This run uses the ASAP7 PDK with modified .lib files. The gates' delay, capacitance and power values were changed, so the results differ from those of the original ASAP7. The other PDK files (.lef, .gds, wire RC) are unchanged.

==> config.mk <==
export PLATFORM = asap7
export DESIGN_NAME = stdcore_rrarb
export DESIGN_NICKNAME = d
export VERILOG_FILES = /design/src/rtl/stdcore_pkg.sv /design/src/rtl/stdcore_rrarb_oreg.sv /design/src/rtl/stdcore_rrarb.sv
export SDC_FILE = /design/constraint.sdc
export NUM_CORES = 1
export LEC_CHECK = 0
export BUFFER_PORTS_ARGS = -buffer_cell BUFx3_ASAP7_75t_R
export CAP_MARGIN = 20
export CELL_PAD_IN_SITES_DETAIL_PLACEMENT = 2
export CELL_PAD_IN_SITES_GLOBAL_PLACEMENT = 2
export CORE_MARGIN = 1
export CORE_UTILIZATION = 32
export CORNER = TC
export DETAILED_ROUTE_END_ITERATION = 16
export HOLD_SLACK_MARGIN = 8.0
export PLACE_DENSITY_LB_ADDON = 0.1
export SLEW_MARGIN = 20
export SYNTH_ARGS = -nofsm -noshare
export SYNTH_HDL_FRONTEND = slang
export SYNTH_SLANG_ARGS = --single-unit
export TC_NLDM_LIB_FILES = /design/modified/asap7sc7p5t_AO_RVT_TT_nldm_211120.lib /design/modified/asap7sc7p5t_INVBUF_RVT_TT_nldm_220122.lib /design/modified/asap7sc7p5t_OA_RVT_TT_nldm_211120.lib /design/modified/asap7sc7p5t_SIMPLE_RVT_TT_nldm_211120.lib /design/modified/asap7sc7p5t_SEQ_RVT_TT_nldm_220123.lib
==> constraint.sdc <==
# times in ps, capacitances in fF
create_clock -name clk -period 427 [get_ports clk]
set_input_delay 21.35 -clock clk [delete_from_list [all_inputs] [get_ports clk]]
set_output_delay 21.35 -clock clk [all_outputs]
set_load 3 [all_outputs]
==> src/rtl/stdcore_pkg.sv <==
// stdcore_pkg: constants and helpers shared by the stdcore blocks.
package stdcore_pkg;
    localparam logic ST_IDLE = 1'b0;
    localparam logic ST_OWN  = 1'b1;
    function automatic int clog2(input int n);
        int r;
        r = 0;
        for (int v = n - 1; v > 0; v >>= 1) r++;
        return r;
    endfunction
endpackage

==> src/rtl/stdcore_rrarb_oreg.sv <==
// stdcore_rrarb_oreg: 2-entry skid slice registering data and id toward the consumer.
module stdcore_rrarb_oreg #(
    parameter int DW = 8,
    parameter int IDW = 2
) (
    input  logic           clk,
    input  logic           rst,
    input  logic [DW-1:0]  s_data_i,
    input  logic [IDW-1:0] s_id_i,
    input  logic           s_val_i,
    output logic           s_rdy_o,
    output logic [DW-1:0]  m_data_o,
    output logic [IDW-1:0] m_id_o,
    output logic           m_val_o,
    input  logic           m_rdy_i
);
    logic [DW+IDW-1:0] main_q, skid_q;
    logic main_val_q, skid_val_q;
    assign s_rdy_o = !skid_val_q;
    assign {m_id_o, m_data_o} = main_q;
    assign m_val_o = main_val_q;
    // The skid entry only fills while the main entry is stalled, so ready never depends on m_rdy_i.
    always_ff @(posedge clk) begin
        if (rst) begin
            main_val_q <= 1'b0;
            skid_val_q <= 1'b0;
        end else if (skid_val_q) begin
            if (m_rdy_i) begin
                main_q     <= skid_q;
                skid_val_q <= 1'b0;
            end
        end else if (!main_val_q || m_rdy_i) begin
            main_q     <= {s_id_i, s_data_i};
            main_val_q <= s_val_i;
        end else if (s_val_i) begin
            skid_q     <= {s_id_i, s_data_i};
            skid_val_q <= 1'b1;
        end
    end
endmodule

==> src/rtl/stdcore_rrarb.sv <==
// stdcore_rrarb: round-robin N:1 arbiter granting bursts of up to BURST beats.
// Define STDCORE_RRARB_OREG_EN to register c/c_val/c_id through a skid slice.
module stdcore_rrarb
    import stdcore_pkg::*;
#(
    parameter int N = 4,
    parameter int DW = 8,
    parameter int BURST = 4,
    localparam int IDW = clog2(N)
) (
    input  logic            clk,
    input  logic            rst,
    input  logic [N*DW-1:0] p,
    input  logic [N-1:0]    p_val,
    output logic [N-1:0]    p_rdy,
    output logic [DW-1:0]   c,
    output logic            c_val,
    input  logic            c_rdy,
    output logic [IDW-1:0]  c_id
);
    logic state_q, state_d;
    logic [IDW-1:0] ptr_q, ptr_d, cur_q, cur_d, w, owner;
    logic [7:0] cnt_q, cnt_d;
    logic [DW-1:0] c_arb;
    logic a_val, a_rdy, acc, last;

    function automatic logic [IDW-1:0] inc(input logic [IDW-1:0] x);
        return (int'(x) == N - 1) ? '0 : x + 1'b1;
    endfunction

    // Scan downward so the port closest to ptr overwrites the others.
    always_comb begin
        w = ptr_q;
        for (int i = N - 1; i >= 0; i--)
            if (p_val[(int'(ptr_q) + i) % N]) w = IDW'((int'(ptr_q) + i) % N);
    end

    assign owner = (state_q == ST_OWN) ? cur_q : w;
    assign a_val = !rst && ((state_q == ST_OWN) ? p_val[cur_q] : |p_val);
    assign p_rdy = rst ? '0 : N'(a_rdy) << owner;
    assign c_arb = p[owner*DW +: DW];
    assign acc   = a_val && a_rdy;
    assign last  = 9'(cnt_q) + 9'd1 == 9'(BURST);

    always_comb begin
        state_d = state_q;
        ptr_d   = ptr_q;
        cur_d   = cur_q;
        cnt_d   = cnt_q;
        if (state_q == ST_IDLE) begin
            if (|p_val) begin
                if (BURST == 1 && acc) ptr_d = inc(w);
                else begin
                    state_d = ST_OWN;
                    cur_d   = w;
                    cnt_d   = {7'd0, acc};
                end
            end
        end else if (!p_val[cur_q] || (acc && last)) begin
            state_d = ST_IDLE;
            ptr_d   = inc(cur_q);
        end else if (acc) cnt_d = cnt_q + 8'd1;
    end

    always_ff @(posedge clk) begin
        if (rst) begin
            state_q <= ST_IDLE;
            ptr_q   <= '0;
            cur_q   <= '0;
            cnt_q   <= '0;
        end else begin
            state_q <= state_d;
            ptr_q   <= ptr_d;
            cur_q   <= cur_d;
            cnt_q   <= cnt_d;
        end
    end

`ifdef STDCORE_RRARB_OREG_EN
    logic o_val;
    stdcore_rrarb_oreg #(.DW(DW), .IDW(IDW)) u_oreg (
        .clk(clk), .rst(rst),
        .s_data_i(c_arb), .s_id_i(owner), .s_val_i(a_val), .s_rdy_o(a_rdy),
        .m_data_o(c), .m_id_o(c_id), .m_val_o(o_val), .m_rdy_i(c_rdy)
    );
    assign c_val = o_val && !rst;
`else
    assign a_rdy = c_rdy;
    assign c     = c_arb;
    assign c_id  = owner;
    assign c_val = a_val;
`endif
endmodule

==> asap7_excerpts/config.mk <==
# Some lines of asap7/config.mk
# The design's config.mk overrides what is set with ?=.
export DONT_USE_CELLS          = *x1p*_ASAP7* *xp*_ASAP7*
export DONT_USE_CELLS          += SDF* ICG*
export IO_PLACER_H             ?= M4
export IO_PLACER_V             ?= M5
export MIN_ROUTING_LAYER       ?= M2
export MIN_CLK_ROUTING_LAYER   ?= M4
export MAX_ROUTING_LAYER       ?= M7
==> asap7_excerpts/tech.lef <==
# Some lines of asap7/lef/asap7_tech_1x_201209.lef
LAYER M2
  TYPE ROUTING ;
  DIRECTION HORIZONTAL ;
  WIDTH 0.018 ;
  PITCH 0.045 0.036 ;
END M2
LAYER M3
  TYPE ROUTING ;
  DIRECTION VERTICAL ;
  PITCH 0.036 ;
  WIDTH 0.018 ;
END M3
LAYER M4
  TYPE ROUTING ;
  DIRECTION HORIZONTAL ;
  PITCH 0.048 ;
  WIDTH 0.024 ;
END M4
LAYER M5
  TYPE ROUTING ;
  DIRECTION VERTICAL ;
  PITCH 0.048 ;
  WIDTH 0.024 ;
END M5
LAYER M6
  TYPE ROUTING ;
  DIRECTION HORIZONTAL ;
  PITCH 0.064 ;
  WIDTH 0.032 ;
END M6
LAYER M7
  TYPE ROUTING ;
  DIRECTION VERTICAL ;
  PITCH 0.064 ;
  WIDTH 0.032 ;
  TYPE ROUTING ;
  DIRECTION VERTICAL ;
END M7
# Some lines of asap7/lef/asap7sc7p5t_28_R_1x_220121a.lef
SITE asap7sc7p5t
  CLASS CORE ;
  SIZE 0.054 BY 0.270 ;
END asap7sc7p5t
==> asap7_excerpts/setRC.tcl <==
# Some lines of asap7/setRC.tcl
# kohm/um and fF/um, for estimates until the routed wires are extracted.
set_layer_rc -layer M2 -resistance 4.62311E-02 -capacitance 1.84542E-01
set_layer_rc -layer M3 -resistance 3.63251E-02 -capacitance 1.53955E-01
set_layer_rc -layer M4 -resistance 2.03083E-02 -capacitance 1.89434E-01
set_layer_rc -layer M5 -resistance 1.93005E-02 -capacitance 1.71593E-01
set_layer_rc -layer M6 -resistance 1.18619E-02 -capacitance 1.76146E-01
set_layer_rc -layer M7 -resistance 1.25311E-02 -capacitance 1.47030E-01
set_wire_rc -signal -resistance 3.23151E-02 -capacitance 1.73323E-01
set_wire_rc -clock -resistance 5.13971E-02 -capacitance 1.44549E-01
==> asap7_excerpts/modified/cells.lib <==
/* Modified .lib (not the original ASAP7 values) */
/* An excerpt, not the whole library; the values are the modified ones that the flow read. It holds,
   for a selection of cell families, the type with the most instances after synthesis (run 1). Some
   cells of the worst setup path after synthesis (run 1) are included. Some of that path's arcs have
   their delay table, with only the index points near the path's slews and loads. Of an arc's
   conditions, only those that set its delay on the path are kept. Further tables are examples, with
   their first few index points only. Units and nominal conditions, the same in each file, are given
   once. Other cells, attributes and tables are omitted. */
/* /design/modified/asap7sc7p5t_AO_RVT_TT_nldm_211120.lib (modified) */
library (asap7sc7p5t_AO_RVT_TT_nldm_211120) {
  delay_model : table_lookup;
  capacitive_load_unit (1,ff);
  leakage_power_unit : "1pW";
  time_unit : "1ps";
  voltage_unit : "1V";
  nom_voltage : 0.7;
  lu_table_template (delay_template_7x7_x1) {
    variable_1 : input_net_transition;
    variable_2 : total_output_net_capacitance;
  }
  power_lut_template (power_template_7x7_x1) {
    variable_1 : input_transition_time;
    variable_2 : total_output_net_capacitance;
  }
  cell (AO21x1_ASAP7_75t_R) {
    area : 0.08748;
    leakage_power () {
      value : 83.7198;
    }
    pin (Y) {
      direction : output;
      function : "(A1 * A2) + (B)";
      internal_power () {
        related_pin : "B";
        when : "(!A1 * !A2)";
        rise_power (power_template_7x7_x1) {
          index_1 ("5, 10, 20");
          index_2 ("0.72, 1.44");
          values ( \
            "0.173844, 0.180817", \
            "0.166689, 0.173268", \
            "0.159678, 0.165223" \
          );
        }
      }
    }
    pin (A1) {
      direction : input;
      capacitance : 0.467061;
      rise_capacitance : 0.467061;
      fall_capacitance : 0.459882;
    }
    pin (A2) {
      direction : input;
      capacitance : 0.478817;
      rise_capacitance : 0.478817;
      fall_capacitance : 0.478472;
    }
    pin (B) {
      direction : input;
      capacitance : 0.479419;
      rise_capacitance : 0.474188;
      fall_capacitance : 0.479419;
    }
  }
  cell (AO32x1_ASAP7_75t_R) {
    area : 0.11664;
    pin (Y) {
      direction : output;
      function : "(A1 * A2 * A3) + (B1 * B2)";
      timing () {
        related_pin : "A1";
        timing_sense : positive_unate;
        timing_type : combinational;
        when : "(A2 * A3 * B1 * !B2)";
        cell_fall (delay_template_7x7_x1) {
          index_1 ("20, 40");
          index_2 ("0.72, 1.44");
          values ( \
            "30.663, 34.078", \
            "35.4526, 38.9077" \
          );
        }
      }
    }
    pin (A1) {
      direction : input;
      capacitance : 0.422015;
      rise_capacitance : 0.418749;
      fall_capacitance : 0.422015;
    }
    pin (A2) {
      direction : input;
      capacitance : 0.350172;
      rise_capacitance : 0.350172;
      fall_capacitance : 0.347073;
    }
    pin (A3) {
      direction : input;
      capacitance : 0.390875;
      rise_capacitance : 0.390875;
      fall_capacitance : 0.387283;
    }
    pin (B1) {
      direction : input;
      capacitance : 0.372163;
      rise_capacitance : 0.372163;
      fall_capacitance : 0.372151;
    }
    pin (B2) {
      direction : input;
      capacitance : 0.336952;
      rise_capacitance : 0.336952;
      fall_capacitance : 0.332198;
    }
  }
}
/* /design/modified/asap7sc7p5t_INVBUF_RVT_TT_nldm_220122.lib (modified) */
library (asap7sc7p5t_INVBUF_RVT_TT_nldm_211120) {
  lu_table_template (delay_template_7x7_x1) {
    variable_1 : input_net_transition;
    variable_2 : total_output_net_capacitance;
  }
  cell (BUFx2_ASAP7_75t_R) {
    area : 0.0729;
    leakage_power () {
      value : 64.1202;
    }
    pin (Y) {
      direction : output;
      function : "A";
    }
    pin (A) {
      direction : input;
      capacitance : 0.534279;
      rise_capacitance : 0.534279;
      fall_capacitance : 0.53423;
    }
  }
  cell (BUFx6f_ASAP7_75t_R) {
    area : 0.1458;
    pin (Y) {
      direction : output;
      function : "A";
      timing () {
        related_pin : "A";
        timing_sense : positive_unate;
        timing_type : combinational;
        cell_fall (delay_template_7x7_x1) {
          index_1 ("10, 20");
          index_2 ("2.88, 5.76");
          values ( \
            "12.3801, 13.9553", \
            "14.8823, 16.4352" \
          );
        }
      }
    }
    pin (A) {
      direction : input;
      capacitance : 1.20287;
      rise_capacitance : 1.20169;
      fall_capacitance : 1.20287;
    }
  }
  cell (INVx1_ASAP7_75t_R) {
    area : 0.04374;
    leakage_power () {
      value : 22.5099;
    }
    pin (Y) {
      direction : output;
      function : "!A";
    }
    pin (A) {
      direction : input;
      capacitance : 0.675722;
      rise_capacitance : 0.675722;
      fall_capacitance : 0.675415;
    }
  }
  cell (INVx5_ASAP7_75t_R) {
    area : 0.10206;
    pin (Y) {
      direction : output;
      function : "!A";
      timing () {
        related_pin : "A";
        timing_sense : negative_unate;
        timing_type : combinational;
        cell_rise (delay_template_7x7_x1) {
          index_1 ("10, 20");
          index_2 ("5.76, 11.52, 23.04");
          values ( \
            "11.9483, 17.3237, 28.0311", \
            "15.8134, 21.6802, 32.2664" \
          );
        }
      }
    }
    pin (A) {
      direction : input;
      capacitance : 3.16916;
      rise_capacitance : 3.16858;
      fall_capacitance : 3.16916;
    }
  }
}
/* /design/modified/asap7sc7p5t_OA_RVT_TT_nldm_211120.lib (modified) */
library (asap7sc7p5t_OA_RVT_TT_nldm_211120) {
  lu_table_template (delay_template_7x7_x1) {
    variable_1 : input_net_transition;
    variable_2 : total_output_net_capacitance;
  }
  power_lut_template (power_template_7x7_x1) {
    variable_1 : input_transition_time;
    variable_2 : total_output_net_capacitance;
  }
  cell (OA211x2_ASAP7_75t_R) {
    area : 0.11664;
    leakage_power () {
      value : 102.99;
    }
    pin (Y) {
      direction : output;
      function : "(A1 * B * C) + (A2 * B * C)";
      internal_power () {
        related_pin : "C";
        when : "(!A1 * A2 * B)";
        rise_power (power_template_7x7_x1) {
          index_1 ("5, 10, 20");
          index_2 ("1.44, 2.88");
          values ( \
            "0.211643, 0.218595", \
            "0.209426, 0.216535", \
            "0.207848, 0.214411" \
          );
        }
      }
    }
    pin (A1) {
      direction : input;
      capacitance : 0.473449;
      rise_capacitance : 0.468629;
      fall_capacitance : 0.473449;
    }
    pin (A2) {
      direction : input;
      capacitance : 0.501401;
      rise_capacitance : 0.501151;
      fall_capacitance : 0.501401;
    }
    pin (B) {
      direction : input;
      capacitance : 0.381998;
      rise_capacitance : 0.381998;
      fall_capacitance : 0.375923;
    }
    pin (C) {
      direction : input;
      capacitance : 0.39232;
      rise_capacitance : 0.39232;
      fall_capacitance : 0.38398;
    }
  }
  cell (OA22x2_ASAP7_75t_R) {
    area : 0.1458;
    pin (Y) {
      direction : output;
      function : "(A1 * B1) + (A1 * B2) + (A2 * B1) + (A2 * B2)";
      timing () {
        related_pin : "A2";
        timing_sense : positive_unate;
        timing_type : combinational;
        when : "(!A1 * B1 * !B2)";
        cell_rise (delay_template_7x7_x1) {
          index_1 ("5, 10");
          index_2 ("2.88, 5.76, 11.52");
          values ( \
            "21.1635, 26.5207, 36.403", \
            "22.5052, 27.8641, 37.7567" \
          );
        }
      }
    }
    pin (A1) {
      direction : input;
      capacitance : 0.530818;
      rise_capacitance : 0.52436;
      fall_capacitance : 0.530818;
    }
    pin (A2) {
      direction : input;
      capacitance : 0.568287;
      rise_capacitance : 0.568287;
      fall_capacitance : 0.567719;
    }
    pin (B1) {
      direction : input;
      capacitance : 0.485147;
      rise_capacitance : 0.48507;
      fall_capacitance : 0.485147;
    }
    pin (B2) {
      direction : input;
      capacitance : 0.538019;
      rise_capacitance : 0.538019;
      fall_capacitance : 0.531425;
    }
  }
}
/* /design/modified/asap7sc7p5t_SIMPLE_RVT_TT_nldm_211120.lib (modified) */
library (asap7sc7p5t_SIMPLE_RVT_TT_nldm_211120) {
  lu_table_template (delay_template_7x7_x1) {
    variable_1 : input_net_transition;
    variable_2 : total_output_net_capacitance;
  }
  cell (AND2x2_ASAP7_75t_R) {
    area : 0.08748;
    leakage_power () {
      value : 133.31;
    }
    pin (Y) {
      direction : output;
      function : "(A * B)";
      timing () {
        related_pin : "A";
        timing_sense : positive_unate;
        timing_type : combinational;
        cell_rise (delay_template_7x7_x1) {
          index_1 ("5, 10");
          index_2 ("1.44, 2.88");
          values ( \
            "20.6027, 24.4018", \
            "21.8869, 25.6746" \
          );
        }
      }
    }
    pin (A) {
      direction : input;
      capacitance : 0.463993;
      rise_capacitance : 0.463993;
      fall_capacitance : 0.451299;
    }
    pin (B) {
      direction : input;
      capacitance : 0.505269;
      rise_capacitance : 0.504984;
      fall_capacitance : 0.505269;
    }
  }
  cell (NAND3x1_ASAP7_75t_R) {
    area : 0.16038;
    leakage_power () {
      value : 70.1916;
    }
    pin (Y) {
      direction : output;
      function : "(!A) + (!B) + (!C)";
      timing () {
        related_pin : "A";
        timing_sense : negative_unate;
        timing_type : combinational;
        cell_rise (delay_template_7x7_x1) {
          index_1 ("5, 10");
          index_2 ("0.72, 1.44");
          values ( \
            "7.28974, 9.684", \
            "8.51872, 10.9267" \
          );
        }
      }
    }
    pin (A) {
      direction : input;
      capacitance : 0.918442;
      rise_capacitance : 0.917668;
      fall_capacitance : 0.918442;
    }
    pin (B) {
      direction : input;
      capacitance : 0.894834;
      rise_capacitance : 0.894834;
      fall_capacitance : 0.857091;
    }
    pin (C) {
      direction : input;
      capacitance : 0.85768;
      rise_capacitance : 0.85768;
      fall_capacitance : 0.816372;
    }
  }
  cell (NOR2x1_ASAP7_75t_R) {
    area : 0.08748;
    leakage_power () {
      value : 36.1076;
    }
    pin (Y) {
      direction : output;
      function : "(!A * !B)";
      timing () {
        related_pin : "A";
        timing_sense : negative_unate;
        timing_type : combinational;
        cell_rise (delay_template_7x7_x1) {
          index_1 ("5, 10");
          index_2 ("0.72, 1.44, 2.88");
          values ( \
            "9.59102, 12.4904, 18.2021", \
            "11.1448, 14.0671, 19.8085" \
          );
        }
      }
    }
    pin (A) {
      direction : input;
      capacitance : 1.06144;
      rise_capacitance : 1.02157;
      fall_capacitance : 1.06144;
    }
    pin (B) {
      direction : input;
      capacitance : 1.07821;
      rise_capacitance : 1.07821;
      fall_capacitance : 1.07559;
    }
  }
  cell (OR3x1_ASAP7_75t_R) {
    area : 0.08748;
    leakage_power () {
      value : 56.3083;
    }
    pin (Y) {
      direction : output;
      function : "(A) + (B) + (C)";
      timing () {
        related_pin : "A";
        timing_sense : positive_unate;
        timing_type : combinational;
        cell_rise (delay_template_7x7_x1) {
          index_1 ("5, 10, 20");
          index_2 ("0.72, 1.44, 2.88");
          values ( \
            "9.18024, 11.2918, 15.3047", \
            "10.3365, 12.4441, 16.4633", \
            "12.3202, 14.4329, 18.4565" \
          );
        }
      }
    }
    pin (A) {
      direction : input;
      capacitance : 0.490952;
      rise_capacitance : 0.490952;
      fall_capacitance : 0.489212;
    }
    pin (B) {
      direction : input;
      capacitance : 0.459041;
      rise_capacitance : 0.449647;
      fall_capacitance : 0.459041;
    }
    pin (C) {
      direction : input;
      capacitance : 0.459279;
      rise_capacitance : 0.449008;
      fall_capacitance : 0.459279;
    }
  }
  cell (XOR2x2_ASAP7_75t_R) {
    area : 0.16038;
    leakage_power () {
      value : 134.005;
    }
    pin (Y) {
      direction : output;
      function : "(A * !B) + (!A * B)";
      timing () {
        related_pin : "A";
        timing_sense : positive_unate;
        timing_type : combinational;
        when : "!B";
        cell_rise (delay_template_7x7_x1) {
          index_1 ("5, 10");
          index_2 ("1.44, 2.88, 5.76");
          values ( \
            "17.246, 20.1708, 25.1835", \
            "18.1491, 21.072, 26.0846" \
          );
        }
      }
    }
    pin (A) {
      direction : input;
      capacitance : 0.755086;
      rise_capacitance : 0.688101;
      fall_capacitance : 0.755086;
    }
    pin (B) {
      direction : input;
      capacitance : 0.797065;
      rise_capacitance : 0.797065;
      fall_capacitance : 0.790756;
    }
  }
}
/* /design/modified/asap7sc7p5t_SEQ_RVT_TT_nldm_220123.lib (modified) */
library (asap7sc7p5t_SEQ_RVT_TT_nldm_220123) {
  lu_table_template (delay_template_7x7) {
    variable_1 : input_net_transition;
    variable_2 : total_output_net_capacitance;
  }
  power_lut_template (passive_power_template_7x1) {
    variable_1 : input_transition_time;
  }
  cell (DFFHQNx1_ASAP7_75t_R) {
    area : 0.2916;
    leakage_power () {
      value : 117.166;
    }
    pin (QN) {
      direction : output;
      function : "IQN";
      timing () {
        related_pin : "CLK";
        timing_sense : non_unate;
        timing_type : rising_edge;
        cell_rise (delay_template_7x7) {
          index_1 ("5, 10, 20");
          index_2 ("1.44, 2.88, 5.76, 11.52");
          values ( \
            "55.8992, 64.4705, 78.8427, 104.368", \
            "57.7689, 66.342, 80.7123, 106.238", \
            "61.2894, 69.8615, 84.233, 109.758" \
          );
        }
      }
    }
    pin (CLK) {
      direction : input;
      capacitance : 0.507968;
      rise_capacitance : 0.50768;
      fall_capacitance : 0.507968;
      internal_power () {
        when : "(!D * !QN)";
        fall_power (passive_power_template_7x1) {
          index_1 ("5, 10, 20");
          values ( \
            "0.734511, 0.730118, 0.722568" \
          );
        }
      }
    }
    pin (D) {
      direction : input;
      capacitance : 0.59794;
      rise_capacitance : 0.59794;
      fall_capacitance : 0.594605;
    }
    ff (IQN,IQNN) {
      clocked_on : "CLK";
      next_state : "!D";
    }
  }
}
(results with the modified .lib)
**Yosys cells after proc, flatten, opt, wreduce, memory -nomap -nowiden**

Index checks and enable logic that the tools add are counted.

- Output and inout bits: 15
- Bits of input ports: 39
- Register bits: 13
- Logic and storage cells: 67

- Add/subtract/negate cells: 6
- Reduce and logical (&&, ||, !) cells: 14
- Shifts and indexed selects: 2
- Bitwise operators: 4
- Equality and inequality tests: 4
- Muxes and demuxes: 28
- $lt $le $gt $ge: 5

Operators by type and width:

| cell | count |
|---|---|
| 8-bit two-way mux | 4 |
| 32-bit by 6-bit variable part select with 8-bit output | 1 |
| 3-bit by 4-bit < comparator with 1-bit output (second input constant) | 3 |
| 1-bit two-way mux | 12 |
| 2-bit two-way mux | 6 |
| 1-bit binary-select mux with 2-bit select | 5 |
| 8-bit by 1-bit adder with 9-bit output (second input constant) | 1 |
| 9-bit by 3-bit == test with 1-bit output (second input constant) | 1 |
| 8-bit by 1-bit adder with 8-bit output (second input constant) | 1 |
| 2-bit by 3-bit < comparator with 1-bit output (second input constant) | 2 |
| 2-bit OR reduction | 3 |
| 2-bit by 1-bit adder with 2-bit output (second input constant) | 2 |
| 2-bit adder (second input constant) | 2 |
| 4-bit two-way mux | 1 |
| 2-bit AND reduction | 2 |
| 4-bit OR reduction | 1 |
| 1-bit by 2-bit left shift with 4-bit output | 1 |
| 1-bit AND (first input constant) | 3 |
| 1-bit logical AND | 3 |
| 3-bit AND reduction | 1 |
| 2-bit by 1-bit == test with 1-bit output (second input constant) | 1 |
| 1-bit logical NOT | 2 |
| 2-bit by 1-bit inequality test with 1-bit output (second input constant) | 1 |
| 2-bit inequality test (second input constant) | 1 |
| other kinds (3) | 3 |

**Depth between registers and ports, before layout**

Gate-level depths: netlist (run 1).

- Word-level depth: 13
- Mapped depth: 9
- Depth with buffers taken out: 7

**Worst setup path after synthesis (run 1)**

No wires, ideal clock.

- Kind: reg-to-output
- Start point: register ptr_q[1]
- End point: output port c[0]
- Data required time: 405.6 ps
- Data arrival time: 257.5 ps
- Buffers on the path: 2
- Setup slack: 148.2 ps
- Cell stages (with the launch flop): 10
- Path through: DFFHQNx1 INVx1 AO32x1 AO221x1 BUFx6f OA21x2 INVx5 BUFx12f AO21x1 OA22x2

- Longest elaborated chain between the ends: 10
- Elaborated cells between the ends (all ways): 20
- Classes of those cells: add/sub (3); shift (1); mux (16)

Ends and longest elaborated chain:

| item | RTL line | text |
|---|---|---|
| start, declared | stdcore_rrarb.sv:22 | `logic [IDW-1:0] ptr_q, ptr_d, cur_q, cur_d, w, owner;` |
| start signal, assigned | stdcore_rrarb.sv:73 | `ptr_q <= ptr_d;` |
| 2-bit adder | stdcore_rrarb.sv:35 | `if (p_val[(int'(ptr_q) + i) % N]) w = IDW'((int'(ptr_q) + i) % N);` |
| 1-bit binary-select mux with 2-bit select | stdcore_rrarb.sv:35 |  |
| 1-bit two-way mux (not written as such) (2 in a row) | stdcore_rrarb.sv:35 |  |
| 2-bit two-way mux (3 in a row) | stdcore_rrarb.sv:35 |  |
| 2-bit two-way mux * | stdcore_rrarb.sv:35 |  |
| 2-bit two-way mux * | stdcore_rrarb.sv:38 | `assign owner = (state_q == ST_OWN) ? cur_q : w;` |
| via c_id[0] | stdcore_rrarb.sv:19 | `output logic [IDW-1:0] c_id` |
| 32-bit by 6-bit variable part select with 8-bit output * | stdcore_rrarb.sv:41 | `assign c_arb = p[owner*DW +: DW];` |
| end, declared | stdcore_rrarb.sv:16 | `output logic [DW-1:0] c,` |

Mark *: on every way through the listed nets, which the timed path passes. The rest lies on a longest branch. The select of a mux whose other input is x is not followed.

**Final worst setup path (run 1)**

- Start point: register ptr_q[1]
- End point: output port c[5]

- Longest elaborated chain between the ends: 10
- Elaborated cells between the ends (all ways): 20
- Classes of those cells: add/sub (3); shift (1); mux (16)

Ends and longest elaborated chain:

| item | RTL line |
|---|---|
| 2-bit adder | stdcore_rrarb.sv:35 |
| 1-bit binary-select mux with 2-bit select | stdcore_rrarb.sv:35 |
| 1-bit two-way mux (not written as such) (2 in a row) | stdcore_rrarb.sv:35 |
| 2-bit two-way mux (3 in a row) | stdcore_rrarb.sv:35 |
| 2-bit two-way mux * | stdcore_rrarb.sv:35 |
| 2-bit two-way mux * | stdcore_rrarb.sv:38 |
| 32-bit by 6-bit variable part select with 8-bit output * | stdcore_rrarb.sv:41 |

Mark *: on every way between the ends. The rest lies on a longest branch, timed or not. The select of a mux whose other input is x is not followed.

**The excerpt's cells in the synthesized netlist (run 1)**

Instances and area:

| cell | count | area of all instances (µm²) |
|---|---|---|
| AO21x1 | 27 | 2.362 |
| INVx1 | 15 | 0.656 |
| AND2x2 | 14 | 1.225 |
| DFFHQNx1 | 13 | 3.791 |
| OA211x2 | 12 | 1.400 |
| BUFx2 | 10 | 0.729 |
| OA22x2 | 9 | 1.312 |
| NOR2x1 | 7 | 0.612 |
| OR3x1 | 7 | 0.612 |
| NAND3x1 | 4 | 0.642 |
| AO32x1 | 4 | 0.467 |
| XOR2x2 | 1 | 0.160 |
| BUFx6f | 1 | 0.146 |
| INVx5 | 1 | 0.102 |
| other types (19) | 46 | 5.190 |
| total | 171 | 19.406 |

**Cell delays on the worst setup path before layout (run 1)**

No wires, ideal clock.

- Kind: reg-to-output
- Launch clock arrival: 0.0 ps

Arcs:

| cell | timing arc | edge in and out | slew at the input (ps) | output load (fF) | arc delay (ps) | arrival at the output (ps) |
|---|---|---|---|---|---|---|
| DFFHQNx1 | CLK->QN | rise->rise | 0.0 | 3.21 | 64.3 | 64.3 |
| INVx1 | A->Y | rise->fall | 43.1 | 1.34 | 20.5 | 84.7 |
| AO32x1 | A1->Y | fall->fall | 22.4 | 0.40 | 29.7 | 114.4 |
| AO221x1 | C->Y | fall->fall | 10.0 | 1.20 | 33.3 | 147.8 |
| BUFx6f | A->Y | fall->fall | 15.9 | 5.26 | 15.2 | 162.9 |
| OA21x2 | A2->Y | fall->fall | 7.5 | 3.80 | 25.0 | 187.9 |
| INVx5 | A->Y | fall->rise | 16.3 | 6.86 | 15.5 | 203.3 |
| BUFx12f | A->Y | rise->rise | 18.8 | 7.41 | 14.4 | 217.7 |
| AO21x1 | A2->Y | rise->rise | 7.6 | 0.57 | 17.1 | 234.8 |
| OA22x2 | A2->Y | rise->rise | 9.8 | 3.00 | 22.7 | 257.5 |

- Data arrival time: 257.5 ps
- Data required time: 405.6 ps
- Setup slack: 148.2 ps

(results with the modified .lib)
==> impl_metrics.prom, run 1 <==
# TYPE chip_impl_metric gauge
chip_impl_info{name="status",value="finished, final reports clean"} 1
chip_impl_metric{name="cts_htree_levels",unit=""} 1
chip_impl_metric{name="min_path_cells",unit=""} 3
chip_impl_metric{name="replace_congestion",unit=""} 0.520
chip_impl_metric{name="netlist_area_before_placement",unit="um^2"} 19.4
chip_impl_metric{name="remaining_drc_errors",unit=""} 0
chip_impl_info{name="type_of_origin_of_the_critical_path",value="flop"} 1
chip_impl_metric{name="synthesis.yosys.warnings",unit=""} 1
chip_impl_metric{name="maxClockFrequency",unit="GHz"} 2.65
chip_impl_metric{name="cts-resized-gates",unit=""} 0
chip_impl_metric{name="dp_hpwl",unit="um"} 453
chip_impl_metric{name="final_layout_size_suffix_gt1_share",unit="%"} 51.6
chip_impl_metric{name="fin_crit",unit="ps"} 378
chip_impl_metric{name="max_slew.worst_pin.slew",unit="ps"} 86.3
chip_impl_metric{name="core_area",unit="um^2"} 58.4
chip_impl_metric{name="n_fill_cell",unit=""} 377
chip_impl_metric{name="timing.setup.tns",unit="ps"} 0
chip_impl_metric{name="design.final.nets",unit=""} 257
chip_impl_metric{name="crit_required",unit="ps"} 406
chip_impl_metric{name="clkTransAtPathRegs",unit="ps"} 18
chip_impl_info{name="rsz0062_at_grt",value="false"} 1
chip_impl_metric{name="clock_sink_count",unit=""} 13
chip_impl_metric{name="area.growth.synth_to_final",unit="%"} 28.3
chip_impl_metric{name="vias_per_cell",unit=""} 6.61
chip_impl_info{name="clock_tree.root_cell",value="BUFx2_ASAP7_75t_R"} 1
chip_impl_metric{name="final.hold.worst_slack",unit="ps"} 14.3
chip_impl_metric{name="initial_core_utilization",unit="%"} 33.2
chip_impl_metric{name="final-hold-violation-count",unit=""} 0
chip_impl_metric{name="pwr_per_cell_area",unit="nW/um^2"} 7540
chip_impl_metric{name="port-buffer-count",unit=""} 53
chip_impl_metric{name="firstDrtPassIters",unit=""} 3
chip_impl_metric{name="mappedNetlistNets",unit=""} 210
chip_impl_info{name="r2r-end",value="cnt_q[2]$_SDFFE_PP0P_"} 1
chip_impl_metric{name="setup-violations-final",unit=""} 0
chip_impl_metric{name="critPathArrivalTime",unit="ps"} 356
chip_impl_metric{name="grt-ovfl-total",unit=""} 0
chip_impl_metric{name="slew_viol_final",unit=""} 0
chip_impl_metric{name="yosys_register_bits",unit=""} 13
chip_impl_info{name="crit-reg2reg-launch",value="state_q$_SDFF_PP0_"} 1
chip_impl_info{name="worst_hold_startpoint",value="rst"} 1
chip_impl_info{name="hold_path_class",value="in -> reg"} 1
chip_impl_metric{name="path_max_fanout",unit=""} 19
chip_impl_metric{name="first_global_vias",unit=""} 1782
chip_impl_metric{name="fp.dieH",unit="um"} 9.79
chip_impl_metric{name="postSynth.asyncResetShare",unit="%"} 0
chip_impl_metric{name="seq_total_area_yosys",unit="%"} 19.5
chip_impl_metric{name="slew-limit-headroom",unit="%"} 73.0
chip_impl_metric{name="floorplan.io_pins",unit=""} 54
chip_impl_info{name="cts_tree",value="built"} 1
chip_impl_info{name="yosys_most_used_dff",value="DFFHQNx1_ASAP7_75t_R"} 1
chip_impl_metric{name="antenna-diode-count",unit=""} 0
chip_impl_metric{name="post-route-cell-area",unit="um^2"} 24.9
chip_impl_info{name="endpoint_kind",value="primary output"} 1
chip_impl_metric{name="final.setup_skew",unit="ps"} 2.32
chip_impl_metric{name="grt_max_degree",unit=""} 20
chip_impl_metric{name="placed_area",unit="um^2"} 24.5
chip_impl_metric{name="synth_top_area_share",unit="%"} 19.5
chip_impl_metric{name="count_of_standard_cell_rows",unit=""} 28
chip_impl_info{name="yosysMostFrequentCell",value="AO21x1_ASAP7_75t_R"} 1
chip_impl_info{name="whs_endpoint",value="cnt_q[4]$_SDFFE_PP0P_"} 1
chip_impl_metric{name="syn_area_cell",unit="um^2"} 0.113
chip_impl_metric{name="num_vias",unit=""} 1805
chip_impl_info{name="synth.top_cells.by_count",value="AO21x1_ASAP7_75t_R (27), INVx1_ASAP7_75t_R (15), AND2x2_ASAP7_75t_R (14), DFFHQNx1_ASAP7_75t_R (13), OA211x2_ASAP7_75t_R (12)"} 1
chip_impl_metric{name="leakage",unit="nW"} 12.6
chip_impl_metric{name="ys_types",unit=""} 33
chip_impl_metric{name="wl",unit="um"} 556
chip_impl_metric{name="wl_per_cell",unit="um"} 2.04
chip_impl_metric{name="grt_use_total",unit="%"} 7.02
chip_impl_metric{name="max_cap_violations",unit=""} 0
chip_impl_metric{name="dr_wl_m3",unit="um"} 260
chip_impl_metric{name="drt_first_iter_violations",unit=""} 25
chip_impl_info{name="ys_top_cells_by_area",value="DFFHQNx1_ASAP7_75t_R (20%), AO21x1_ASAP7_75t_R (12%), OA211x2_ASAP7_75t_R (7.2%)"} 1
chip_impl_metric{name="cts_inserted_buffers",unit=""} 3
chip_impl_metric{name="syn_inst",unit=""} 171
chip_impl_info{name="yosysTopAreaCell",value="DFFHQNx1_ASAP7_75t_R"} 1
chip_impl_metric{name="floorplan_die_width",unit="um"} 9.79
chip_impl_metric{name="postRouteAntennaNets",unit=""} 0
chip_impl_metric{name="finished_core_util",unit="%"} 42.7
chip_impl_metric{name="worstSkewPairLatency",unit="ps"} 29
chip_impl_metric{name="worst_r2r_path_depth",unit=""} 7
chip_impl_metric{name="layout_worst_path_cycle_share",unit="%"} 88.4
chip_impl_metric{name="setup_slack_reg_to_reg",unit="ps"} 149
chip_impl_metric{name="ir_drop",unit="mV"} 1.15
chip_impl_metric{name="wl_m2",unit="um"} 250
chip_impl_metric{name="route.m4.wl",unit="um"} 27
chip_impl_info{name="crit_type",value="reg -> out"} 1
chip_impl_metric{name="clock_path_buffers",unit=""} 2
chip_impl_metric{name="die_area",unit="um^2"} 95.8
chip_impl_metric{name="global_route_wire_length_before_repair",unit="um"} 880
report_power, final:
| group | switching (W) | internal, W |
|---|---|---|
| clock network | 0.0000123 | 0.0000158 |
| registers | 0.00000323 | 0.0000506 |
| logic | 0.0000387 | 0.0000671 |
logic make-up after synthesis:
| kind of cell | Yosys count | synth area share, % |
|---|---|---|
| compound gates | 70 | 40.4 |
| simple gates | 57 | 28.7 |
| buf+inv | 30 | 10.5 |
| flops | 13 | 19.5 |
| xor+xnor | 1 | 0.826 |
repair_timing:
item                                   CTS  global route
setup buffers                            0             0
endpoints found under the hold margin    2             0
hold buffers                             1             0
how the worst max path moves through the flow:
| stage | slack [ps] | from | endpoint | depth (start not counted) |
|---|---|---|---|---|
| detailed placement | 88 | ptr_q[1]$_SDFFE_PP0P_ | c[5] | 8 |
| finish | 49 | ptr_q[1]$_SDFFE_PP0P_ | c[5] | 8 |
| global placement | 98 | ptr_q[1]$_SDFFE_PP0P_ | c[5] | 8 |
| floorplan | 148 | ptr_q[1]$_SDFFE_PP0P_ | c[0] | 9 |
| global route | 32 | ptr_q[1]$_SDFFE_PP0P_ | c[1] | 8 |
| CTS | 51 | ptr_q[1]$_SDFFE_PP0P_ | c[5] | 8 |
sequential cells by signal, indices dropped and copies added (netlist names):
register / cells
cur_q: 2
ptr_q: 2
state_q: 1
cnt_q: 8
cell type report:
class,count,area (um^2),area share (%)
Inverter,17,0.816,3.28
Timing Repair Buffer,55,4.80,19.3
Tap cell,56,1.63,6.56
Sequential cell,13,3.79,15.2
Clock buffer,4,0.292,1.17
Multi-Input combinational cell,128,13.6,54.5
metal layers:
layer / global-route usage (%) / share of wire (%) / vias up
M7: 0 / 0 / -
M6: 0 / 0 / 0
M5: 2.01 / 3.1 / 0
M4: 1.26 / 4.9 / 26
M3: 13.9 / 47 / 97
M2: 16.8 / 45 / 957
M1: - / - / 725
cell usage in the layout, fill, tap and decap left out, types with 3 or more instances in the layout:
cell type and instances:
OR3x1_ASAP7_75t_R 7, OA211x2_ASAP7_75t_R 12, INVx1_ASAP7_75t_R 15, NAND3x1_ASAP7_75t_R 4, OR2x2_ASAP7_75t_R 4, AND2x2_ASAP7_75t_R 14, BUFx2_ASAP7_75t_R 5, AND4x1_ASAP7_75t_R 3
OR4x1_ASAP7_75t_R 3, OA21x2_ASAP7_75t_R 6, AO221x1_ASAP7_75t_R 4, AO21x1_ASAP7_75t_R 27, NAND2x1_ASAP7_75t_R 4, OR5x1_ASAP7_75t_R 3, AND3x1_ASAP7_75t_R 4, NOR2x1_ASAP7_75t_R 7
DFFHQNx1_ASAP7_75t_R 13, OA22x2_ASAP7_75t_R 9, BUFx3_ASAP7_75t_R 54, AO32x1_ASAP7_75t_R 4
critical path, cell delays in order (launching register included):
cell	delay (ps)
DFFHQNx1_ASAP7_75t_R	77
INVx1_ASAP7_75t_R	26
AO32x1_ASAP7_75t_R	32
AO221x1_ASAP7_75t_R	55
OA21x2_ASAP7_75t_R	45
INVx5_ASAP7_75t_R	28
AND2x2_ASAP7_75t_R	28
OA22x2_ASAP7_75t_R	19
BUFx3_ASAP7_75t_R	14
stage by stage:
step	std cells	worst slack [ps]	total power (W)
floorplan	171	148	0.000134
global placement	268	97.7	0.000160
detailed placement	268	87.9	0.000161
CTS	273	51.4	0.000189
global route	273	32.1	0.000193
finish	273	49.4	0.000188
Power figures use the tool's default switching activity.
==> run 2, diff against run 1 <==
--- a/config.mk
+++ b/config.mk
@@ -5,16 +5,17 @@
 export SDC_FILE = /design/constraint.sdc
 export NUM_CORES = 1
 export LEC_CHECK = 0
+export ABC_AREA = 1
 export BUFFER_PORTS_ARGS = -buffer_cell BUFx3_ASAP7_75t_R
 export CAP_MARGIN = 20
 export CELL_PAD_IN_SITES_DETAIL_PLACEMENT = 2
 export CELL_PAD_IN_SITES_GLOBAL_PLACEMENT = 2
 export CORE_MARGIN = 1
-export CORE_UTILIZATION = 32
+export CORE_UTILIZATION = 38
 export CORNER = TC
 export DETAILED_ROUTE_END_ITERATION = 16
 export HOLD_SLACK_MARGIN = 8.0
-export PLACE_DENSITY_LB_ADDON = 0.1
+export PLACE_DENSITY_LB_ADDON = 0.2
 export SLEW_MARGIN = 20
 export SYNTH_ARGS = -nofsm -noshare
 export SYNTH_HDL_FRONTEND = slang
(results with the modified .lib)
==> impl_metrics.prom, run 2 <==
# TYPE chip_impl_metric gauge
chip_impl_metric{name="yosys_register_bits",unit=""} 13
chip_impl_metric{name="ys_types",unit=""} 32
chip_impl_metric{name="syn_area_cell",unit="um^2"} 0.122
chip_impl_metric{name="clock_path_buffers",unit=""} 2
chip_impl_metric{name="wl_per_cell",unit="um"} 1.75
chip_impl_info{name="clock_tree.root_cell",value="BUFx2_ASAP7_75t_R"} 1
chip_impl_metric{name="floorplan.io_pins",unit=""} 54
chip_impl_info{name="yosysMostFrequentCell",value="NAND3x1_ASAP7_75t_R"} 1
chip_impl_metric{name="area.growth.synth_to_final",unit="%"} 17.8
chip_impl_metric{name="layout_worst_path_cycle_share",unit="%"} 86.7
chip_impl_metric{name="first_global_vias",unit=""} 2323
chip_impl_metric{name="max_slew.worst_pin.slew",unit="ps"} 147
chip_impl_metric{name="setup-violations-final",unit=""} 0
chip_impl_info{name="hold_path_class",value="in -> reg"} 1
chip_impl_info{name="largest_register_by_flop_count",value="cnt_q"} 1
chip_impl_metric{name="setup_slack_reg_to_reg",unit="ps"} 154
chip_impl_metric{name="clock_sink_count",unit=""} 13
chip_impl_metric{name="cts_setup_buffers",unit=""} 0
chip_impl_metric{name="path_max_fanout",unit=""} 11
chip_impl_metric{name="drt_first_iter_violations",unit=""} 25
chip_impl_metric{name="postCtsHoldBufs",unit=""} 1
chip_impl_metric{name="floorplan_die_width",unit="um"} 11.2
chip_impl_metric{name="global_route_wire_length_before_repair",unit="um"} 1100
chip_impl_metric{name="clkTransAtPathRegs",unit="ps"} 20
chip_impl_metric{name="timing.setup.tns",unit="ps"} 0
chip_impl_info{name="final_cell_mix",value="NAND3x1_ASAP7_75t_R (63), BUFx3_ASAP7_75t_R (56), INVx1_ASAP7_75t_R (47), NAND2x1_ASAP7_75t_R (28), NAND2x2_ASAP7_75t_R (20)"} 1
chip_impl_metric{name="grt_max_degree",unit=""} 19
chip_impl_metric{name="mappedNetlistNets",unit=""} 303
chip_impl_metric{name="pwr_per_cell_area",unit="nW/um^2"} 7600
chip_impl_metric{name="slew_viol_final",unit=""} 0
chip_impl_info{name="ys_top_cells_by_area",value="NAND3x1_ASAP7_75t_R (31%), DFFHQNx1_ASAP7_75t_R (12%), NAND2x2_ASAP7_75t_R (9.1%)"} 1
chip_impl_metric{name="num_vias",unit=""} 2214
chip_impl_metric{name="grt-ovfl-total",unit=""} 0
chip_impl_metric{name="die_area",unit="um^2"} 126
chip_impl_metric{name="port-buffer-count",unit=""} 53
chip_impl_metric{name="maxClockFrequency",unit="GHz"} 2.70
chip_impl_metric{name="cts_htree_levels",unit=""} 1
chip_impl_metric{name="antenna-diode-count",unit=""} 0
chip_impl_metric{name="synth_top_area_share",unit="%"} 31.4
chip_impl_metric{name="leakage",unit="nW"} 16.3
chip_impl_metric{name="count_of_standard_cell_rows",unit=""} 33
chip_impl_metric{name="postRouteAntennaNets",unit=""} 0
chip_impl_metric{name="final-hold-violation-count",unit=""} 0
chip_impl_info{name="critPathTopFamily",value="buffers and inverters"} 1
chip_impl_metric{name="final_layout_size_suffix_gt1_share",unit="%"} 37.3
chip_impl_metric{name="placed_area",unit="um^2"} 37.6
chip_impl_metric{name="design.final.nets",unit=""} 354
chip_impl_info{name="crit_slowest_cell",value="DFFHQNx1_ASAP7_75t_R"} 1
chip_impl_metric{name="replace_congestion",unit=""} 0.511
chip_impl_info{name="endpoint_kind",value="primary output"} 1
chip_impl_metric{name="timing.critical_path.buf_inv",unit=""} 3
chip_impl_metric{name="core_area",unit="um^2"} 81.8
chip_impl_info{name="synth.top_cells.by_count",value="NAND3x1_ASAP7_75t_R (63), INVx1_ASAP7_75t_R (47), NAND2x1_ASAP7_75t_R (28), NAND2x2_ASAP7_75t_R (20), AOI21x1_ASAP7_75t_R (16)"} 1
chip_impl_metric{name="slew-limit-headroom",unit="%"} 54.1
chip_impl_metric{name="post-route-cell-area",unit="um^2"} 37.9
chip_impl_info{name="timing.critical_path.cells",value="BUFx3 > OR2x2 > NAND3x1 > NAND2x1 > AOI21x1 > OAI21x1 > OAI21x1 > INVx1 > NAND3x1 > NAND2x2 > BUFx3"} 1
chip_impl_metric{name="fin_crit",unit="ps"} 370
chip_impl_info{name="yosysTopAreaCell",value="NAND3x1_ASAP7_75t_R"} 1
chip_impl_info{name="crit_type",value="reg -> out"} 1
chip_impl_metric{name="ir_drop",unit="mV"} 1.65
chip_impl_metric{name="critPathArrivalTime",unit="ps"} 349
chip_impl_info{name="registers_with_the_most_flip_flops",value="cnt_q: 8 flops, cur_q: 2 flops, ptr_q: 2 flops"} 1
chip_impl_metric{name="largest_register_ffs",unit=""} 8
chip_impl_info{name="cts_tree",value="built"} 1
chip_impl_metric{name="fp.dieH",unit="um"} 11.2
chip_impl_metric{name="cts-resized-gates",unit=""} 0
chip_impl_info{name="yosys_most_used_dff",value="DFFHQNx1_ASAP7_75t_R"} 1
chip_impl_info{name="type_of_origin_of_the_critical_path",value="flop"} 1
chip_impl_metric{name="postSynth.asyncResetShare",unit="%"} 0
chip_impl_metric{name="remaining_drc_errors",unit=""} 0
chip_impl_metric{name="max_cap_violations",unit=""} 0
chip_impl_metric{name="seq_total_area_yosys",unit="%"} 11.8
chip_impl_metric{name="critical_path_max_stage_delay",unit="ps"} 87
chip_impl_metric{name="vias_per_cell",unit=""} 5.83
chip_impl_metric{name="power.total",unit="W"} 0.000288
chip_impl_metric{name="worstSkewPairLatency",unit="ps"} 30
chip_impl_metric{name="grt_use_total",unit="%"} 6.82
chip_impl_info{name="mostFrequentLayoutCell",value="NAND3x1_ASAP7_75t_R"} 1
chip_impl_info{name="crit-reg2reg-launch",value="cnt_q[0]$_SDFFE_PP0P_"} 1
chip_impl_info{name="rsz0062_at_grt",value="false"} 1
chip_impl_metric{name="netlist_area_before_placement",unit="um^2"} 32.2
chip_impl_metric{name="initial_core_utilization",unit="%"} 39.4
chip_impl_metric{name="wl",unit="um"} 666
chip_impl_metric{name="synthesis.yosys.warnings",unit=""} 1
chip_impl_info{name="status",value="finished, final reports clean"} 1
chip_impl_metric{name="dp_hpwl",unit="um"} 555
chip_impl_metric{name="crit_required",unit="ps"} 406
chip_impl_info{name="worst_hold_startpoint",value="rst"} 1
chip_impl_metric{name="final.setup_skew",unit="ps"} 2.52
chip_impl_metric{name="cts_inserted_buffers",unit=""} 3
chip_impl_info{name="worst_setup_path_startpoint",value="ptr_q[0]$_SDFFE_PP0P_"} 1
chip_impl_metric{name="firstDrtPassIters",unit=""} 2
chip_impl_metric{name="syn_inst",unit=""} 264
-- run 2: cell types whose count changed after synthesis, sizes merged, moves of 8 or more --
cell,change
AOI21,+14
AND2,-8
OA22,-9
OA211,-11
OAI21,+8
NAND3,+63
AO21,-24
NAND2,+44
INV,+41
-- run 2: power breakdown --
group | leakage [nW] | switching, W | total [W] | internal, W
combinational | 14.7 | 0.0000990 | 0.000203 | 0.000104
sequential | 1.47 | 0.00000506 | 0.0000561 | 0.0000510
clock | 0.128 | 0.0000134 | 0.0000293 | 0.0000159
-- run 2: cell families after synthesis --
family                    share of synthesized area, %
xor gates and xnor gates                          2.04
AOI/OAI and AO/OA                                 12.0
buffers and inverters                             12.9
DFF                                               11.8
and+or+nand+nor                                   61.3
-- run 2: worst paths after layout --
| kind | endpoint | cells after the start |
|---|---|---|
| worst min-delay path | cnt_q[0]$_SDFFE_PP0P_ | 3 |
| worst max register to register | cnt_q[2]$_SDFFE_PP0P_ | 7 |
| worst min register to register | cnt_q[4]$_SDFFE_PP0P_ | 3 |
| worst max-delay path | c[2] | 11 |
-- run 2: through the flow --
step	hold slack, ps	cells	worst slack [ps]	utilization (%)
after global placement	42.9	375	94.3	45.9
after floorplan	19.1	264	165	-
after detailed placement	42.8	375	89.5	45.9
after CTS	17.3	380	52.6	46.4
final	17.3	380	56.6	46.4
after global routing	17.8	380	40.2	46.4
-- run 2: worst register-to-register path: stages, from the launching register on --
cell and delay [ps]:
DFFHQNx1_ASAP7_75t_R 76, OR3x1_ASAP7_75t_R 31, OR3x2_ASAP7_75t_R 30, XOR2x2_ASAP7_75t_R 33, NOR2x1_ASAP7_75t_R 14, AOI21x1_ASAP7_75t_R 48, NAND3x1_ASAP7_75t_R 14, AOI21x1_ASAP7_75t_R 14
-- run 2: layout make-up --
| cell class | count | area (um^2) |
|---|---|---|
| multi-input cells | 182 | 24.2 |
| repair buffers | 57 | 4.97 |
| well taps | 66 | 1.92 |
| inverters | 58 | 2.71 |
| clock buffers | 4 | 0.292 |
| flip-flops and latches | 13 | 3.79 |
| fillers | 598 | 43.9 |
-- run 2: metal layers --
metal  wire length (um)  vias to the layer above  share of wire (%)  GRT usage, %
M7                    0                        -                  0             0
M2                  309                     1196                 46          16.8
M1                    -                      933                  -             -
M5                   14                        0                2.1          1.38
M3                  302                       65                 45          13.3
M4                   39                       20                5.9          1.56
M6                    0                        0                  0             0
==> run 3, diff against run 2 <==
--- a/config.mk
+++ b/config.mk
@@ -15,6 +15,7 @@
 export CORNER = TC
 export DETAILED_ROUTE_END_ITERATION = 16
 export HOLD_SLACK_MARGIN = 8.0
+export MAX_ROUTING_LAYER = M5
 export PLACE_DENSITY_LB_ADDON = 0.2
 export SLEW_MARGIN = 20
 export SYNTH_ARGS = -nofsm -noshare
(results with the modified .lib)
==> impl_metrics.prom, run 3 (synthesized netlist as in run 2, its figures left out) <==
# TYPE chip_impl_metric gauge
chip_impl_metric{name="num_vias",unit=""} 2245
chip_impl_metric{name="postRouteAntennaNets",unit=""} 0
chip_impl_info{name="r2r-end",value="cnt_q[1]$_SDFFE_PP0P_"} 1
chip_impl_metric{name="final_layout_size_suffix_gt1_share",unit="%"} 37.3
chip_impl_metric{name="clock_path_buffers",unit=""} 2
chip_impl_metric{name="max_cap_violations",unit=""} 0
chip_impl_info{name="rsz0062_at_grt",value="false"} 1
chip_impl_metric{name="largest_register_ffs",unit=""} 8
chip_impl_metric{name="cts_inserted_buffers",unit=""} 3
chip_impl_info{name="cts_tree",value="built"} 1
chip_impl_metric{name="count_of_standard_cell_rows",unit=""} 33
chip_impl_info{name="worst_setup_path_startpoint",value="ptr_q[0]$_SDFFE_PP0P_"} 1
chip_impl_metric{name="use_m4",unit="%"} 1.20
chip_impl_metric{name="grt-ovfl-total",unit=""} 0
chip_impl_metric{name="worstSkewPairLatency",unit="ps"} 29
chip_impl_info{name="clock_tree.root_cell",value="BUFx2_ASAP7_75t_R"} 1
chip_impl_metric{name="n_fill_cell",unit=""} 599
chip_impl_metric{name="layout_worst_path_cycle_share",unit="%"} 87.0
chip_impl_info{name="mostFrequentLayoutCell",value="NAND3x1_ASAP7_75t_R"} 1
chip_impl_metric{name="first_global_vias",unit=""} 2373
chip_impl_metric{name="pwr_per_cell_area",unit="nW/um^2"} 7610
chip_impl_metric{name="multi_input_area",unit="um^2"} 24.2
chip_impl_metric{name="clkTransAtPathRegs",unit="ps"} 19
chip_impl_metric{name="design.final.nets",unit=""} 354
chip_impl_metric{name="critPathArrivalTime",unit="ps"} 350
chip_impl_metric{name="max_slew.worst_pin.slew",unit="ps"} 151
chip_impl_metric{name="slew_viol_final",unit=""} 0
chip_impl_metric{name="grt_max_degree",unit=""} 19
chip_impl_metric{name="path_max_fanout",unit=""} 11
chip_impl_metric{name="seqCellArea",unit="um^2"} 3.79
chip_impl_metric{name="grt_use_total",unit="%"} 9.08
chip_impl_info{name="grt-busiest-layer",value="M2"} 1
chip_impl_info{name="hold_path_class",value="in -> reg"} 1
chip_impl_metric{name="firstDrtPassIters",unit=""} 3
chip_impl_metric{name="final-hold-violation-count",unit=""} 0
chip_impl_info{name="largest_register_by_flop_count",value="cnt_q"} 1
chip_impl_info{name="type_of_origin_of_the_critical_path",value="flop"} 1
chip_impl_metric{name="die_area",unit="um^2"} 126
chip_impl_info{name="crit-reg2reg-launch",value="cnt_q[2]$_SDFFE_PP0P_"} 1
chip_impl_metric{name="wl_per_cell",unit="um"} 1.78
chip_impl_metric{name="min_path_cells",unit=""} 3
chip_impl_metric{name="antenna-diode-count",unit=""} 0
chip_impl_metric{name="grt.m3_usage",unit="%"} 13.7
chip_impl_metric{name="cts_htree_levels",unit=""} 1
chip_impl_info{name="final_cell_mix",value="NAND3x1_ASAP7_75t_R (63), BUFx3_ASAP7_75t_R (56), INVx1_ASAP7_75t_R (47), NAND2x1_ASAP7_75t_R (28), NAND2x2_ASAP7_75t_R (20)"} 1
chip_impl_info{name="whs_endpoint",value="cnt_q[0]$_SDFFE_PP0P_"} 1
chip_impl_metric{name="replace_congestion",unit=""} 0.519
chip_impl_metric{name="floorplan_die_width",unit="um"} 11.2
chip_impl_info{name="status",value="finished, final reports clean"} 1
chip_impl_metric{name="core_area",unit="um^2"} 81.8
chip_impl_metric{name="setup_slack_reg_to_reg",unit="ps"} 150
chip_impl_info{name="crit_type",value="reg -> out"} 1
chip_impl_metric{name="port-buffer-count",unit=""} 53
chip_impl_metric{name="maxClockFrequency",unit="GHz"} 2.69
chip_impl_metric{name="slew-limit-headroom",unit="%"} 52.9
chip_impl_info{name="registers_with_the_most_flip_flops",value="cnt_q: 8 flops, cur_q: 2 flops, ptr_q: 2 flops"} 1
chip_impl_metric{name="final.setup_skew",unit="ps"} 1.99
chip_impl_metric{name="final.hold.worst_slack",unit="ps"} 17.9
chip_impl_metric{name="remaining_drc_errors",unit=""} 0
chip_impl_metric{name="crit_required",unit="ps"} 406
chip_impl_metric{name="drt_first_iter_violations",unit=""} 36
chip_impl_metric{name="clock_sink_count",unit=""} 13
chip_impl_info{name="worst_hold_startpoint",value="rst"} 1
chip_impl_metric{name="grt.m2_usage",unit="%"} 17.5
chip_impl_metric{name="area.growth.synth_to_final",unit="%"} 17.8
chip_impl_metric{name="dp_hpwl",unit="um"} 560
chip_impl_info{name="endpoint_kind",value="primary output"} 1
chip_impl_metric{name="floorplan.io_pins",unit=""} 54
chip_impl_metric{name="initial_core_utilization",unit="%"} 39.4
chip_impl_metric{name="timing.setup.tns",unit="ps"} 0
chip_impl_metric{name="vias_per_cell",unit=""} 5.91
chip_impl_metric{name="fin_crit",unit="ps"} 372
chip_impl_metric{name="leakage",unit="nW"} 16.3
chip_impl_metric{name="cts_setup_buffers",unit=""} 0
chip_impl_metric{name="ir_drop",unit="mV"} 1.49
chip_impl_metric{name="setup-violations-final",unit=""} 0
chip_impl_metric{name="wl",unit="um"} 678
chip_impl_metric{name="global_route_wire_length_before_repair",unit="um"} 1140
chip_impl_metric{name="fp.dieH",unit="um"} 11.2
chip_impl_metric{name="worst_r2r_path_depth",unit=""} 7
==> run 3: cell counts in the layout (fill, tap and decap cells not counted) <==
Identical to the previous run, type by type.
==> run 3: worst max-delay path by stage <==
stage	endpoint	slack [ps]	cells past startpoint
6_report	c[0]	55	11
5_1_grt	c[2]	41	11
4_1_cts	c[0]	52	11
3_5_place_dp	c[0]	88	11
3_3_place_gp	c[0]	94	11
2_1_floorplan	c[3]	165	12
==> run 3: timing repair <==
action                    4_1_cts  5_1_grt
gates resized for setup         0        0
hold buffers                    1        0
hold endpoints to repair        8        0
==> run 3: critical path, stage by stage, from the launching register on <==
cell and delay [ps]:
DFFHQNx1_ASAP7_75t_R 87, BUFx3_ASAP7_75t_R 30, OR2x2_ASAP7_75t_R 19, NAND3x1_ASAP7_75t_R 13, NAND2x1_ASAP7_75t_R 9, AOI21x1_ASAP7_75t_R 13, OAI21x1_ASAP7_75t_R 11, OAI21x1_ASAP7_75t_R 13
INVx1_ASAP7_75t_R 61, NAND3x1_ASAP7_75t_R 37, NAND2x2_ASAP7_75t_R 8, BUFx3_ASAP7_75t_R 14
==> run 3: area by class of cell <==
type	instances	area share, %
Clock buffer	4	0.769
Inverter	58	7.15
Multi-Input combinational cell	182	63.9
Sequential cell	13	9.99
Tap cell	66	5.07
Timing Repair Buffer	57	13.1
==> run 3: per-layer routing <==
metal	vias to the layer above	wire length, um
M2	1216	323
M1	933	-
M7	-	0
M4	18	33
M3	78	308
M6	0	0
M5	0	13
==> run 3: per-stage QoR <==
step,util [%],setup slack [ps],std cells,cell area [um^2],power (W)
floorplan,-,165,264,32.2,0.000228
global placement,45.9,94.2,375,37.6,0.000262
detailed placement,45.9,88.4,375,37.6,0.000264
CTS,46.4,52.2,380,37.9,0.000292
global route,46.4,40.8,380,37.9,0.000300
finish,46.4,55.5,380,37.9,0.000289
==> run 3: where the power goes <==
group	switching, W	total [W]	internal (W)	leakage (nW)
clock network	0.0000131	0.0000290	0.0000158	0.128
registers	0.00000505	0.0000561	0.0000511	1.47
logic	0.0000996	0.000203	0.000104	14.7
